### config.mk
export PLATFORM = ihp-sg13g2
export DESIGN_NAME = snake_dir_input
export DESIGN_NICKNAME = d
export VERILOG_FILES = /design/src/rtl/snake_pkg.sv /design/src/rtl/btn_debounce.sv /design/src/rtl/snake_dir_input.sv
export SDC_FILE = /design/constraint.sdc
export NUM_CORES = 1
export LEC_CHECK = 0
export BUFFER_PORTS_ARGS = -buffer_cell sg13g2_buf_4
export CAP_MARGIN = 20
export CORE_MARGIN = 24
export CORE_UTILIZATION = 50
export CTS_CLUSTER_DIAMETER = 150
export DETAILED_ROUTE_END_ITERATION = 10
export PLACE_DENSITY = 0.7
export SETUP_SLACK_MARGIN = 0.3
export SYNTH_ARGS = -nofsm -noshare
export SYNTH_HDL_FRONTEND = slang
export SYNTH_HIERARCHICAL = 1
export SYNTH_SLANG_ARGS = --single-unit
### constraint.sdc
create_clock -name clock -period 2 [get_ports clock]
set_clock_uncertainty 0.15 [all_clocks]
set_input_delay 0.2 -clock clock [delete_from_list [all_inputs] [get_ports clock]]
set_output_delay 0.2 -clock clock [all_outputs]
set_load 0.02 [all_outputs]
### src/rtl/snake_pkg.sv
// snake_pkg: direction codes, move width and the opposite-direction helper shared by player inputs
package snake_pkg;
  localparam int MOVE_W = 32;
  typedef logic [2:0] dir_t;
  localparam dir_t DIR_UP    = 3'd1;
  localparam dir_t DIR_RIGHT = 3'd2;
  localparam dir_t DIR_DOWN  = 3'd3;
  localparam dir_t DIR_LEFT  = 3'd4;
  function automatic logic is_opposite(input dir_t a, input dir_t b);
    return (a == DIR_UP && b == DIR_DOWN) || (a == DIR_DOWN && b == DIR_UP) ||
           (a == DIR_RIGHT && b == DIR_LEFT) || (a == DIR_LEFT && b == DIR_RIGHT);
  endfunction
endpackage

### src/rtl/btn_debounce.sv
// btn_debounce: two-flop synchroniser, stable-count debounce and press-edge pulse for one active-low button
// ports: clock, reset (async, active-high), btn_n (raw, active-low) -> pressed (debounced level), press_pulse (one cycle, on the flip edge)
module btn_debounce #(
  parameter int DEBOUNCE_CYCLES = 500000,
  parameter int CNT_W = 20
) (
  input  logic clock,
  input  logic reset,
  input  logic btn_n,
  output logic pressed,
  output logic press_pulse
);
  logic [1:0] sync;
  logic level;
  logic expire;
  logic [CNT_W-1:0] cnt;
  assign level = ~sync[1];
  // the flip happens on the edge where the counter has already seen DEBOUNCE_CYCLES-1 mismatches and one more is present
  assign expire = (level != pressed) && (cnt == CNT_W'(DEBOUNCE_CYCLES - 1));
  assign press_pulse = expire && level;
  always_ff @(posedge clock or posedge reset) begin
    if (reset) begin
      sync <= 2'b11;
      pressed <= 1'b0;
      cnt <= '0;
    end else begin
      sync <= {sync[0], btn_n};
      cnt <= (level == pressed || expire) ? '0 : cnt + CNT_W'(1);
      if (expire) pressed <= level;
    end
  end
endmodule

### src/rtl/snake_dir_input.sv
// snake_dir_input: debounced buttons -> validated 2-deep turn queue -> committed 32-bit move code
// ports: clock, reset (async, active-high), up_n/right_n/down_n/left_n (raw, active-low), step (game step pulse)
//        move (committed code 1..4), pending (queued turns 0..2), turn_dropped (pulse when a valid turn hit a full queue)
module snake_dir_input
  import snake_pkg::*;
#(
  parameter int DEBOUNCE_CYCLES = 500000,
  parameter int CNT_W = 20,
  parameter int INIT_MOVE = 2
) (
  input  logic clock,
  input  logic reset,
  input  logic up_n,
  input  logic right_n,
  input  logic down_n,
  input  logic left_n,
  input  logic step,
  output logic [MOVE_W-1:0] move,
  output logic [1:0] pending,
  output logic turn_dropped
);
  logic [3:0] btn_n;
  logic [3:0] hit;
  logic [3:0] unused_pressed;
  dir_t cur, q0, q1, ev, ref_dir, q0_n, q1_n;
  logic accept, pop, push, drop;
  logic [1:0] base;
  assign btn_n = {up_n, right_n, down_n, left_n};
  for (genvar i = 0; i < 4; i++) begin : g_btn
    btn_debounce #(.DEBOUNCE_CYCLES(DEBOUNCE_CYCLES), .CNT_W(CNT_W)) u_db (
      .clock(clock),
      .reset(reset),
      .btn_n(btn_n[i]),
      .pressed(unused_pressed[i]),
      .press_pulse(hit[i])
    );
  end
  assign move = MOVE_W'(cur);
  assign ev = hit[3] ? DIR_UP : hit[2] ? DIR_RIGHT : hit[1] ? DIR_DOWN : DIR_LEFT;
  // new turns are judged against the last direction the snake will have, i.e. the queue tail
  assign ref_dir = (pending == 2'd2) ? q1 : (pending == 2'd1) ? q0 : cur;
  assign accept = (|hit) && (ev != ref_dir) && !is_opposite(ev, ref_dir);
  assign pop = step && (pending != 2'd0);
  assign push = accept && (pending != 2'd2 || pop);
  assign drop = accept && (pending == 2'd2) && !step;
  // slot the new entry lands in once this cycle's pop has shifted the queue
  assign base = pending - {1'b0, pop};
  always_comb begin
    q0_n = (push && base == 2'd0) ? ev : pop ? q1 : q0;
    q1_n = (push && base == 2'd1) ? ev : q1;
  end
  always_ff @(posedge clock or posedge reset) begin
    if (reset) begin
      cur <= 3'(INIT_MOVE);
      q0 <= '0;
      q1 <= '0;
      pending <= 2'd0;
      turn_dropped <= 1'b0;
    end else begin
      if (pop) cur <= q0;
      q0 <= q0_n;
      q1 <= q1_n;
      pending <= base + {1'b0, push};
      turn_dropped <= drop;
    end
  end
endmodule
==> results of run 1 <==
stage by stage:
| stage | setup WS, ns | power (mW) | setup TNS [ns] | hold slack [ns] |
|---|---|---|---|---|
| floorplan | 0.1668 | 2.994 | 0 | 0.03358 |
| global placement | 0.04647 | 3.005 | 0 | 0.03494 |
| detailed placement | -0.007050 | 3.008 | -0.007050 | 0.03570 |
| CTS | 0.1666 | 4.875 | 0 | 0.04501 |
| global route | -0.07182 | 4.971 | -0.4020 | 0.04577 |
| finish | 0.05425 | 4.847 | 0 | 0.04350 |
critical path, cell delays in order, from the launching register on:
cell and delay (ns):
dfrbpq_2 0.20, and4_1 0.18, and2_1 0.11, nand4_1 0.12, buf_2 0.12, nor3_2 0.14, a21o_1 0.16, and4_1 0.15
a221oi_1 0.06, buf_2 0.14, buf_1 0.09, a21o_1 0.11, a221oi_1 0.07
layout make-up:
| class | count | area share, % |
|---|---|---|
| Inverter | 42 | 1.943 |
| Timing Repair Buffer | 120 | 8.729 |
| Sequential cell | 104 | 42.80 |
| Tie cell | 29 | 1.761 |
| Clock inverter | 8 | 0.3644 |
| Clock buffer | 23 | 6.634 |
| Multi-Input combinational cell | 424 | 37.77 |
sequential cells by signal, summed over array words and instances, names as in the netlist:
signal / flops
pending: 2
g_btn.u_db/sync: 8
g_btn.u_db/pressed: 4
q0: 3
g_btn.u_db/cnt: 80
cur: 3
turn_dropped: 1
q1: 3
how the worst max path moves through the flow:
stage	slack, ns	end	cells past startpoint
after floorplan	0.17	q1[1]	12
after global placement	0.05	q1[1]	10
after detailed placement	-0.007	q1[1]	10
after global routing	-0.07	q1[1]	11
after CTS	0.17	g_btn[3].u_db/pressed	17
final	0.05	q1[1]	12
power groups by stage:
stage               registers [mW]  clock network [mW]  logic, mW
finish                        2.86                1.85      0.138
global route                  2.86                1.96      0.153
CTS                           2.86                1.88      0.132
detailed placement            2.89                   0      0.122
global placement              2.88                   0      0.121
floorplan                     2.88                   0      0.111
cell families (layout without fill, tap and decap cells):
| group | Yosys count | count (layout) | synth area share (%) |
|---|---|---|---|
| muxes | 11 | 11 | 1.876 |
| DFF | 104 | 104 | 47.89 |
| AOI/OAI and AO/OA | 95 | 95 | 8.356 |
| buffers and inverters | 109 | 193 | 10.20 |
| other | 1 | 29 | 0.06821 |
| xor gates and xnor gates | 52 | 52 | 7.094 |
| and+or+nand+nor | 266 | 266 | 24.52 |
metal layers:
metal | part of all wire, % | up-vias | global-route usage (%)
Metal2 | 52 | 2112 | 15.03
Metal5 | 0 | - | 0
Metal4 | 4.2 | 0 | 0.07198
Metal1 | - | 2424 | -
Metal3 | 44 | 129 | 9.250
cell usage in the layout (no fill, tap or decap), types with 12 or more instances in the layout:
master	synthesis	final
inv_1	42	48
dfrbpq_1	104	93
nor2_1	53	53
nand3b_1	19	19
and4_1	13	13
nand2b_1	14	14
nand4_1	36	36
nand2_1	18	17
buf_4	14	12
nand3_1	28	28
and3_1	13	13
xor2_1	25	25
buf_16	0	16
o21ai_1	44	44
xnor2_1	27	27
tielo	1	29
and2_1	22	22
a21oi_1	44	40
buf_1	33	99
what timing repair did:
| action | CTS | global route |
|---|---|---|
| hold buffers | 6 | 0 |
| hold endpoints to repair | 6 | 0 |
| setup buffers | 27 | 15 |
| pin swaps | 13 | 13 |
| cloned | 0 | 0 |
| gates resized for setup | 10 | 14 |
| endpoints found under the setup margin | 9 | 23 |
==> impl_metrics.toml, run 1 <==
[route]
vias = 4665
wl_metal3_um = 7288
drcViolationCount = 0
firstDrtPassIters = 4
drt_iter0_markers = 233
wl_metal2_um = 8536
wl_per_cell_um = 22.03
ant_nets = 0
via_per_inst = 6.220
wl_metal4_um = 700
drt_wl_total_um = 16530

[grt]
grt_first_pass_wirelength_um = 26770
grt_pass1_vias = 4546
grt-ovfl-total = 0
antenna_found_initial = 0
grt_max_degree = 17
grt.total_usage_pct = 5.926

[cts]
htreeDepth = 4
numCtsBuffers = 17
path_clk_slew_ns = 0.03
clkSinkCount = 104
clockBufferDepth = 2
tritoncts = "built"
clk_latency_ns = 0.30
root_buffer = "buf_8"

[critical_path]
reg2reg_depth = 12
path_max_fanout = 7
crit_required_ns = 2.01
cp-startpoint = "g_btn[1].u_db/cnt[1]"
critPathArrivalTime_ns = 1.95
r2r-start = "g_btn[1].u_db/cnt[1]"
crit_type = "register to register"
critPathLaunchType = "register"
endpoint_kind = "register"
rr_endpoint = "q1[1]"
rrSetupSlack_ns = 0.05

[hold_path]
min-delay-start = "g_btn[0].u_db/sync[0]"
hold_path.class = "register to register"
hold_end = "g_btn[0].u_db/sync[1]"
hold_depth = 0

[status]
violations = "fanout limit"
outcome = "finished, violations left"

[floorplanning]
io_pins = 42
die_y_um = 193.9
die_w_um = 193.9
start_util_pct = 52.31
core_um2 = 20340
fp.dieArea_um2 = 37590
core.rowCount = 37
num_tap_cells = 0

[sta]
max_freq_mhz = 513.9
rsz0062_at_grt = "true"
drv_fanout = 1
drv_slew = 0
layout_min_cycle_time_ns = 1.946
worst_slew_pin_slew_ns = 0.3776
setup_viol = 0
finalHoldViolations = 0
slew_headroom_pct = 84.94
finalCritPeriodShare_pct = 97.29

[power_and_ir_drop]
p_clk_share_pct = 38.1
p_sw_share_pct = 14.75
pwr-share-comb_pct = 2.9
ir_worst_vdd_uv = 4254
leakage_nw = 602.4
p_int_mw = 4.132
seq_power_share_pct = 59.0
power_density_nw_per_um2 = 405.6
p_sw_mw = 0.7149

[cells_and_area]
fin_area_um2 = 11950
final_cells = 750
regArea_um2 = 5115
fillers = 1006
n_antenna_cell = 0
fin_nets = 745
multi_input_area_um2 = 4514
area_growth_pct = 12.33
utilization_pct = 58.75
drive_gt1_share_pct = 8.667

[placed_design]
place_area_um2 = 10620
dp_cells = 671
hpwlAfterDp_um = 11680
gp_congestion = 0.5347
io_buffers = 12

[logic_synthesis]
synth_area_um2 = 10640
syn_inst = 638
synthTopCellsByArea = "dfrbpq_1 (48%), a21oi_1 (3.8%), o21ai_1 (3.8%)"
synth_warnings = 7
synthFlopType = "dfrbpq_1"
ys_types = 30
yosys.area.top_type_share_pct = 47.89
ys_ff_latch = 104
postSynthAreaPerCell_um2 = 16.68
synth_common_cells = "dfrbpq_1 (104), nor2_1 (53), a21oi_1 (44), o21ai_1 (44), inv_1 (42)"
yosysTopAreaCell = "dfrbpq_1"
yosysSeqAreaShare_pct = 47.89
yosysMostFrequentCell = "dfrbpq_1"

[job]
cap_violations = 0
(Power assumes the default switching activity.)
==> run 2, diff against run 1 <==
--- a/config.mk
+++ b/config.mk
@@ -7,12 +7,13 @@
 export LEC_CHECK = 0
 export BUFFER_PORTS_ARGS = -buffer_cell sg13g2_buf_4
 export CAP_MARGIN = 20
+export CORE_ASPECT_RATIO = 1.5
 export CORE_MARGIN = 24
 export CORE_UTILIZATION = 50
 export CTS_CLUSTER_DIAMETER = 150
 export DETAILED_ROUTE_END_ITERATION = 10
 export PLACE_DENSITY = 0.7
-export SETUP_SLACK_MARGIN = 0.3
+export SETUP_SLACK_MARGIN = 0.4
 export SYNTH_ARGS = -nofsm -noshare
 export SYNTH_HDL_FRONTEND = slang
 export SYNTH_HIERARCHICAL = 1
==> run 2 against run 1 <==
Compared with the run above:
- the run ends with fanout limit, setup timing unresolved
- sequential power hardly changed
- register-to-register slack worse by 0.11 ns
- design area is 5.6% higher
- die area is 0.77% higher
==> impl_metrics.toml, run 2 (synthesized netlist as in run 1, its figures left out) <==
[critical_path]
rr_endpoint = "g_btn[2].u_db/cnt[5]"
cp.buffers_inverters = 16
critical_path.most_common_cell = "buf_2"
cp_slowest_cell = "dfrbpq_2"
path_max_fanout = 2
critPathArrivalTime_ns = 2.08
rrSetupSlack_ns = -0.05
critPathLaunchType = "register"
critPathTopFamily = "buffers and inverters"
crit_chain = "and4_1, and2_1, buf_1, buf_1, buf_1, buf_1, buf_2, buf_2, buf_1, buf_1, buf_2, buf_2, buf_2, buf_2, buf_2, buf_2, buf_2, buf_2, xnor2_1, nor2_1"
reg2reg_depth = 20
critPathMaxStageDelay_ns = 0.18
endpoint_kind = "register"
crit_required_ns = 2.03
crit_type = "register to register"
crit_cells = 20
r2r-start = "g_btn[2].u_db/cnt[1]"

[cts]
clockBufferDepth = 2
clk_latency_ns = 0.30
htreeDepth = 4
root_buffer = "buf_8"
clkSinkCount = 104
numCtsBuffers = 17
path_clk_slew_ns = 0.03
tritoncts = "built"

[hold_path]
hold_path.class = "primary input to async pin"

[grt]
grt_max_degree = 17
grt.total_usage_pct = 6.666
antenna_found_initial = 0
grt_first_pass_wirelength_um = 30000
grt-ovfl-total = 0
grt_pass1_vias = 4834

[sta]
setup_viol = 2
drv_slew = 0
slew_headroom_pct = 88.67
drv_fanout = 1
max_freq_mhz = 487.0
layout_min_cycle_time_ns = 2.053
timing.final.ws_setup_ns = -0.05323
worst_slew_pin_slew_ns = 0.2840
finalCritPeriodShare_pct = 102.7
rsz0062_at_grt = "true"
finalHoldViolations = 0

[route]
vias = 5002
firstDrtPassIters = 4
drt_iter0_markers = 292
wl_per_cell_um = 23.79
ant_nets = 0
via_per_inst = 6.214
drt_wl_total_um = 19150
drcViolationCount = 0

[floorplanning]
core_um2 = 20700
start_util_pct = 51.40
num_tap_cells = 0
core.rowCount = 46
die_y_um = 226.7
fp.dieArea_um2 = 37880
io_pins = 42
die_w_um = 167.1

[cells_and_area]
largestRegisters = "g_btn.u_db/cnt (80), g_btn.u_db/sync (8), g_btn.u_db/pressed (4)"
fin_nets = 799
utilization_pct = 60.96
regMostFlops = "g_btn.u_db/cnt"
final_cell_mix = "buf_1 (127), dfrbpq_1 (85), inv_1 (48), nor2_1 (45), o21ai_1 (44)"
n_antenna_cell = 0
largest_reg_flops = 80
area_growth_pct = 18.59
final_common_cell = "buf_1"
drive_gt1_share_pct = 15.03

[status]
outcome = "finished, violations left"
violations = "fanout limit, setup timing"

[power_and_ir_drop]
power_density_nw_per_um2 = 386.8
leakage_nw = 588.2
p_total_mw = 4.880
ir_worst_vdd_uv = 7162

[placed_design]
hpwlAfterDp_um = 12430
io_buffers = 12
gp_congestion = 0.5515

[job]
cap_violations = 0
[run 2: changes by cell type in the layout (fill, tap and decap cells not counted), moves of 3 or more]
cell	delta
nor2_2	+8
a21oi_2	+7
buf_2	+18
buf_1	+28
dfrbpq_1	-8
dfrbpq_2	+8
a21oi_1	-7
nor2_1	-8
buf_8	+8
buf_4	+3
[run 2: how the worst max path moves through the flow]
stage / from / endpoint
after global placement: g_btn[2].u_db/cnt[2] / q1[1]
final: g_btn[2].u_db/cnt[1] / g_btn[2].u_db/cnt[5]
after global routing: g_btn[2].u_db/cnt[1] / g_btn[2].u_db/cnt[5]
after CTS: g_btn[3].u_db/cnt[1] / q1[1]
after floorplan: g_btn[2].u_db/cnt[1] / q1[1]
after detailed placement: g_btn[1].u_db/cnt[17] / q1[1]
[run 2: layer usage]
| metal | vias to the layer above | wire length (um) | track usage (%) | part of all wire (%) |
|---|---|---|---|---|
| Metal4 | 0 | 1042 | 0.3314 | 5.4 |
| Metal1 | 2535 | - | - | - |
| Metal3 | 192 | 6838 | 8.356 | 36 |
| Metal5 | - | 0 | 0 | 0 |
| Metal2 | 2275 | 11270 | 19.34 | 59 |
[run 2: power by group]
| group | total (mW) | internal [mW] | switching [mW] |
|---|---|---|---|
| clock | 1.86 | 1.25 | 0.616 |
| sequential | 2.86 | 2.85 | 0.0148 |
| combinational | 0.155 | 0.0511 | 0.104 |
| total | 4.88 | 4.14 | 0.735 |
[run 2: cell type report]
cell class	instances	area, um2
multi-input cells	424	4599
inverters	42	232.2
tie cells	29	210.5
flip-flops and latches	104	5129
repair buffers	174	1602
clock inverters	8	43.55
clock buffers	24	800.2
fillers	1026	8081
[run 2: repair_timing]
action | 4_1_cts | 5_1_grt
pin swaps | 24 | 27
hold endpoints to repair | 4 | 0
endpoints found under the setup margin | 17 | 43
hold buffers | 4 | 0
gates resized for setup | 28 | 60
setup buffers | 83 | 18
[run 2: metrics by stage]
| stage | hold WS (ns) | setup WS [ns] | std cells | area (um2) | TNS (ns) |
|---|---|---|---|---|---|
| floorplan | 0.03358 | 0.1668 | 666 | 10860 | 0 |
| global placement | 0.03629 | 0.03202 | 668 | 10600 | 0 |
| detailed placement | 0.03614 | -0.02360 | 668 | 10600 | -0.02360 |
| CTS | 0.007251 | 0.2167 | 787 | 12200 | 0 |
| global route | 0.01252 | -0.09140 | 805 | 12620 | -0.3399 |
| finish | 0.02674 | -0.05323 | 805 | 12620 | -0.05934 |
==> run 3, diff against run 2 <==
--- a/config.mk
+++ b/config.mk
@@ -13,7 +13,7 @@
 export CTS_CLUSTER_DIAMETER = 150
 export DETAILED_ROUTE_END_ITERATION = 10
 export PLACE_DENSITY = 0.7
-export SETUP_SLACK_MARGIN = 0.4
+export SETUP_SLACK_MARGIN = 0.5
 export SYNTH_ARGS = -nofsm -noshare
 export SYNTH_HDL_FRONTEND = slang
 export SYNTH_HIERARCHICAL = 1
==> run 3 against run 2 <==
Compared with the run above:
- the run still ends with fanout limit, setup timing unresolved
- sequential power hardly changed
- global-route usage hardly changed
- sequential cell count stayed put
- register-to-register slack hardly changed
- worst setup slack worse by 0.0060 ns
- via count is 0.28% higher
- die area stayed put
- cell count is 0.99% higher
==> impl_metrics.toml, run 3 (synthesized netlist as in run 1, its figures left out) <==
[status]
outcome = "finished, violations left"
violations = "fanout limit, setup timing"

[route]
ant_nets = 0
firstDrtPassIters = 4
vias = 5016
via_per_inst = 6.170
drt_iter0_markers = 318
drcViolationCount = 0
wl_per_cell_um = 23.57
drt_wl_total_um = 19170

[placed_design]
hpwlAfterDp_um = 12430
gp_congestion = 0.5515
io_buffers = 12

[cts]
root_buffer = "buf_8"
path_clk_slew_ns = 0.03
numCtsBuffers = 17
clockBufferDepth = 2
tritoncts = "built"
clk_latency_ns = 0.30
htreeDepth = 4
clkSinkCount = 104

[sta]
drv_slew = 0
finalCritPeriodShare_pct = 103.0
max_freq_mhz = 485.6
drv_fanout = 1
finalHoldViolations = 0
rsz0062_at_grt = "true"
worst_slew_pin_slew_ns = 0.2744
slew_headroom_pct = 89.06
timing.final.ws_setup_ns = -0.05922
layout_min_cycle_time_ns = 2.059
setup_viol = 1

[power_and_ir_drop]
ir_worst_vdd_uv = 7389
leakage_nw = 584.1
p_total_mw = 4.890
power_density_nw_per_um2 = 386.8

[floorplanning]
die_w_um = 167.1
io_pins = 42
die_y_um = 226.7
fp.dieArea_um2 = 37880
num_tap_cells = 0
core_um2 = 20700
start_util_pct = 51.40
core.rowCount = 46

[cells_and_area]
largest_reg_flops = 80
multi_input_area_um2 = 4605
regArea_um2 = 5135
n_antenna_cell = 0
fillers = 1045
area_growth_pct = 18.83
drive_gt1_share_pct = 15.01
largestRegisters = "g_btn.u_db/cnt (80), g_btn.u_db/sync (8), g_btn.u_db/pressed (4)"
regMostFlops = "g_btn.u_db/cnt"
final_common_cell = "buf_1"
utilization_pct = 61.08
final_cell_mix = "buf_1 (138), dfrbpq_1 (82), inv_1 (48), nor2_1 (45), o21ai_1 (44)"
fin_nets = 807

[grt]
grt.total_usage_pct = 6.694
grt_pass1_vias = 4858
grt_max_degree = 17
grt-ovfl-total = 0
grt_first_pass_wirelength_um = 30150
antenna_found_initial = 0

[critical_path]
crit_type = "register to register"
critPathArrivalTime_ns = 2.09
critPathLaunchType = "register"
path_max_fanout = 2
crit_required_ns = 2.03
rrSetupSlack_ns = -0.06
reg2reg_depth = 20
r2r-start = "g_btn[2].u_db/cnt[1]"
endpoint_kind = "register"
rr_endpoint = "g_btn[2].u_db/cnt[5]"

[hold_path]
hold_path.class = "primary input to async pin"

[job]
cap_violations = 0
run 3: cell count changes in the layout (fill, tap and decap cells not counted):
| cell | change |
|---|---|
| dfrbpq_1 | -3 |
| buf_8 | -3 |
| a21oi_1 | -1 |
| a21oi_2 | +1 |
| buf_1 | +11 |
| buf_4 | +1 |
| buf_2 | -1 |
| dfrbpq_2 | +3 |
run 3: worst max path at each step:
stage	startpoint	slack [ns]	depth (start not counted)	end
global placement	g_btn[2].u_db/cnt[2]	0.03	11	q1[1]
detailed placement	g_btn[1].u_db/cnt[17]	-0.02	10	q1[1]
CTS	g_btn[3].u_db/cnt[1]	0.22	10	q1[1]
global route	g_btn[2].u_db/cnt[1]	-0.09	20	g_btn[2].u_db/cnt[5]
finish	g_btn[2].u_db/cnt[1]	-0.06	20	g_btn[2].u_db/cnt[5]
floorplan	g_btn[2].u_db/cnt[1]	0.17	12	q1[1]
run 3: layer usage:
layer | global-route usage (%) | vias to the layer above | wire, um
Metal4 | 0.2486 | 0 | 949
Metal2 | 19.51 | 2290 | 11440
Metal3 | 8.392 | 182 | 6780
Metal1 | - | 2544 | -
Metal5 | 0 | - | 0
run 3: what timing repair did:
| item | 4_1_cts | 5_1_grt |
|---|---|---|
| cloned | 0 | 0 |
| resized for setup | 32 | 58 |
| hold endpoints to repair | 4 | 0 |
| setup endpoints to repair | 36 | 68 |
| setup buffers | 89 | 20 |
| hold buffers | 4 | 0 |
| pin swaps | 27 | 24 |
run 3: worst max-delay path, cell delays in order, from the launching register on:
cell and delay [ns]:
dfrbpq_2 0.18, and4_1 0.18, and2_1 0.11, buf_1 0.08, buf_1 0.07, buf_1 0.08
buf_1 0.08, buf_2 0.08, buf_2 0.07, buf_1 0.06, buf_1 0.07, buf_2 0.08
buf_2 0.08, buf_2 0.07, buf_2 0.07, buf_2 0.07, buf_2 0.08, buf_2 0.08
buf_2 0.07, xnor2_1 0.09, nor2_1 0.05
run 3: area by class of cell:
| cell class | instances | share of cell area, % |
|---|---|---|
| repair buffers | 182 | 12.79 |
| clock inverters | 8 | 0.3444 |
| multi-input cells | 424 | 36.42 |
| inverters | 42 | 1.837 |
| flip-flops and latches | 104 | 40.61 |
| clock buffers | 24 | 6.329 |
| tie cells | 29 | 1.665 |
run 3: report_power, final:
part           total [mW]  internal (mW)  switching, mW
registers            2.86           2.85         0.0139
clock network        1.87           1.25          0.621
logic               0.159         0.0532          0.106
run 3: stage by stage:
step / instance area, um2 / hold slack [ns] / instances / setup TNS (ns) / setup slack, ns
floorplan: 10860 / 0.03358 / 666 / 0 / 0.1668
finish: 12640 / 0.02893 / 813 / -0.05922 / -0.05922
detailed placement: 10600 / 0.03614 / 668 / -0.02360 / -0.02360
global route: 12640 / 0.01087 / 813 / -0.3066 / -0.09135
CTS: 12260 / 0.007251 / 793 / 0 / 0.2167
global placement: 10600 / 0.03629 / 668 / 0 / 0.03202
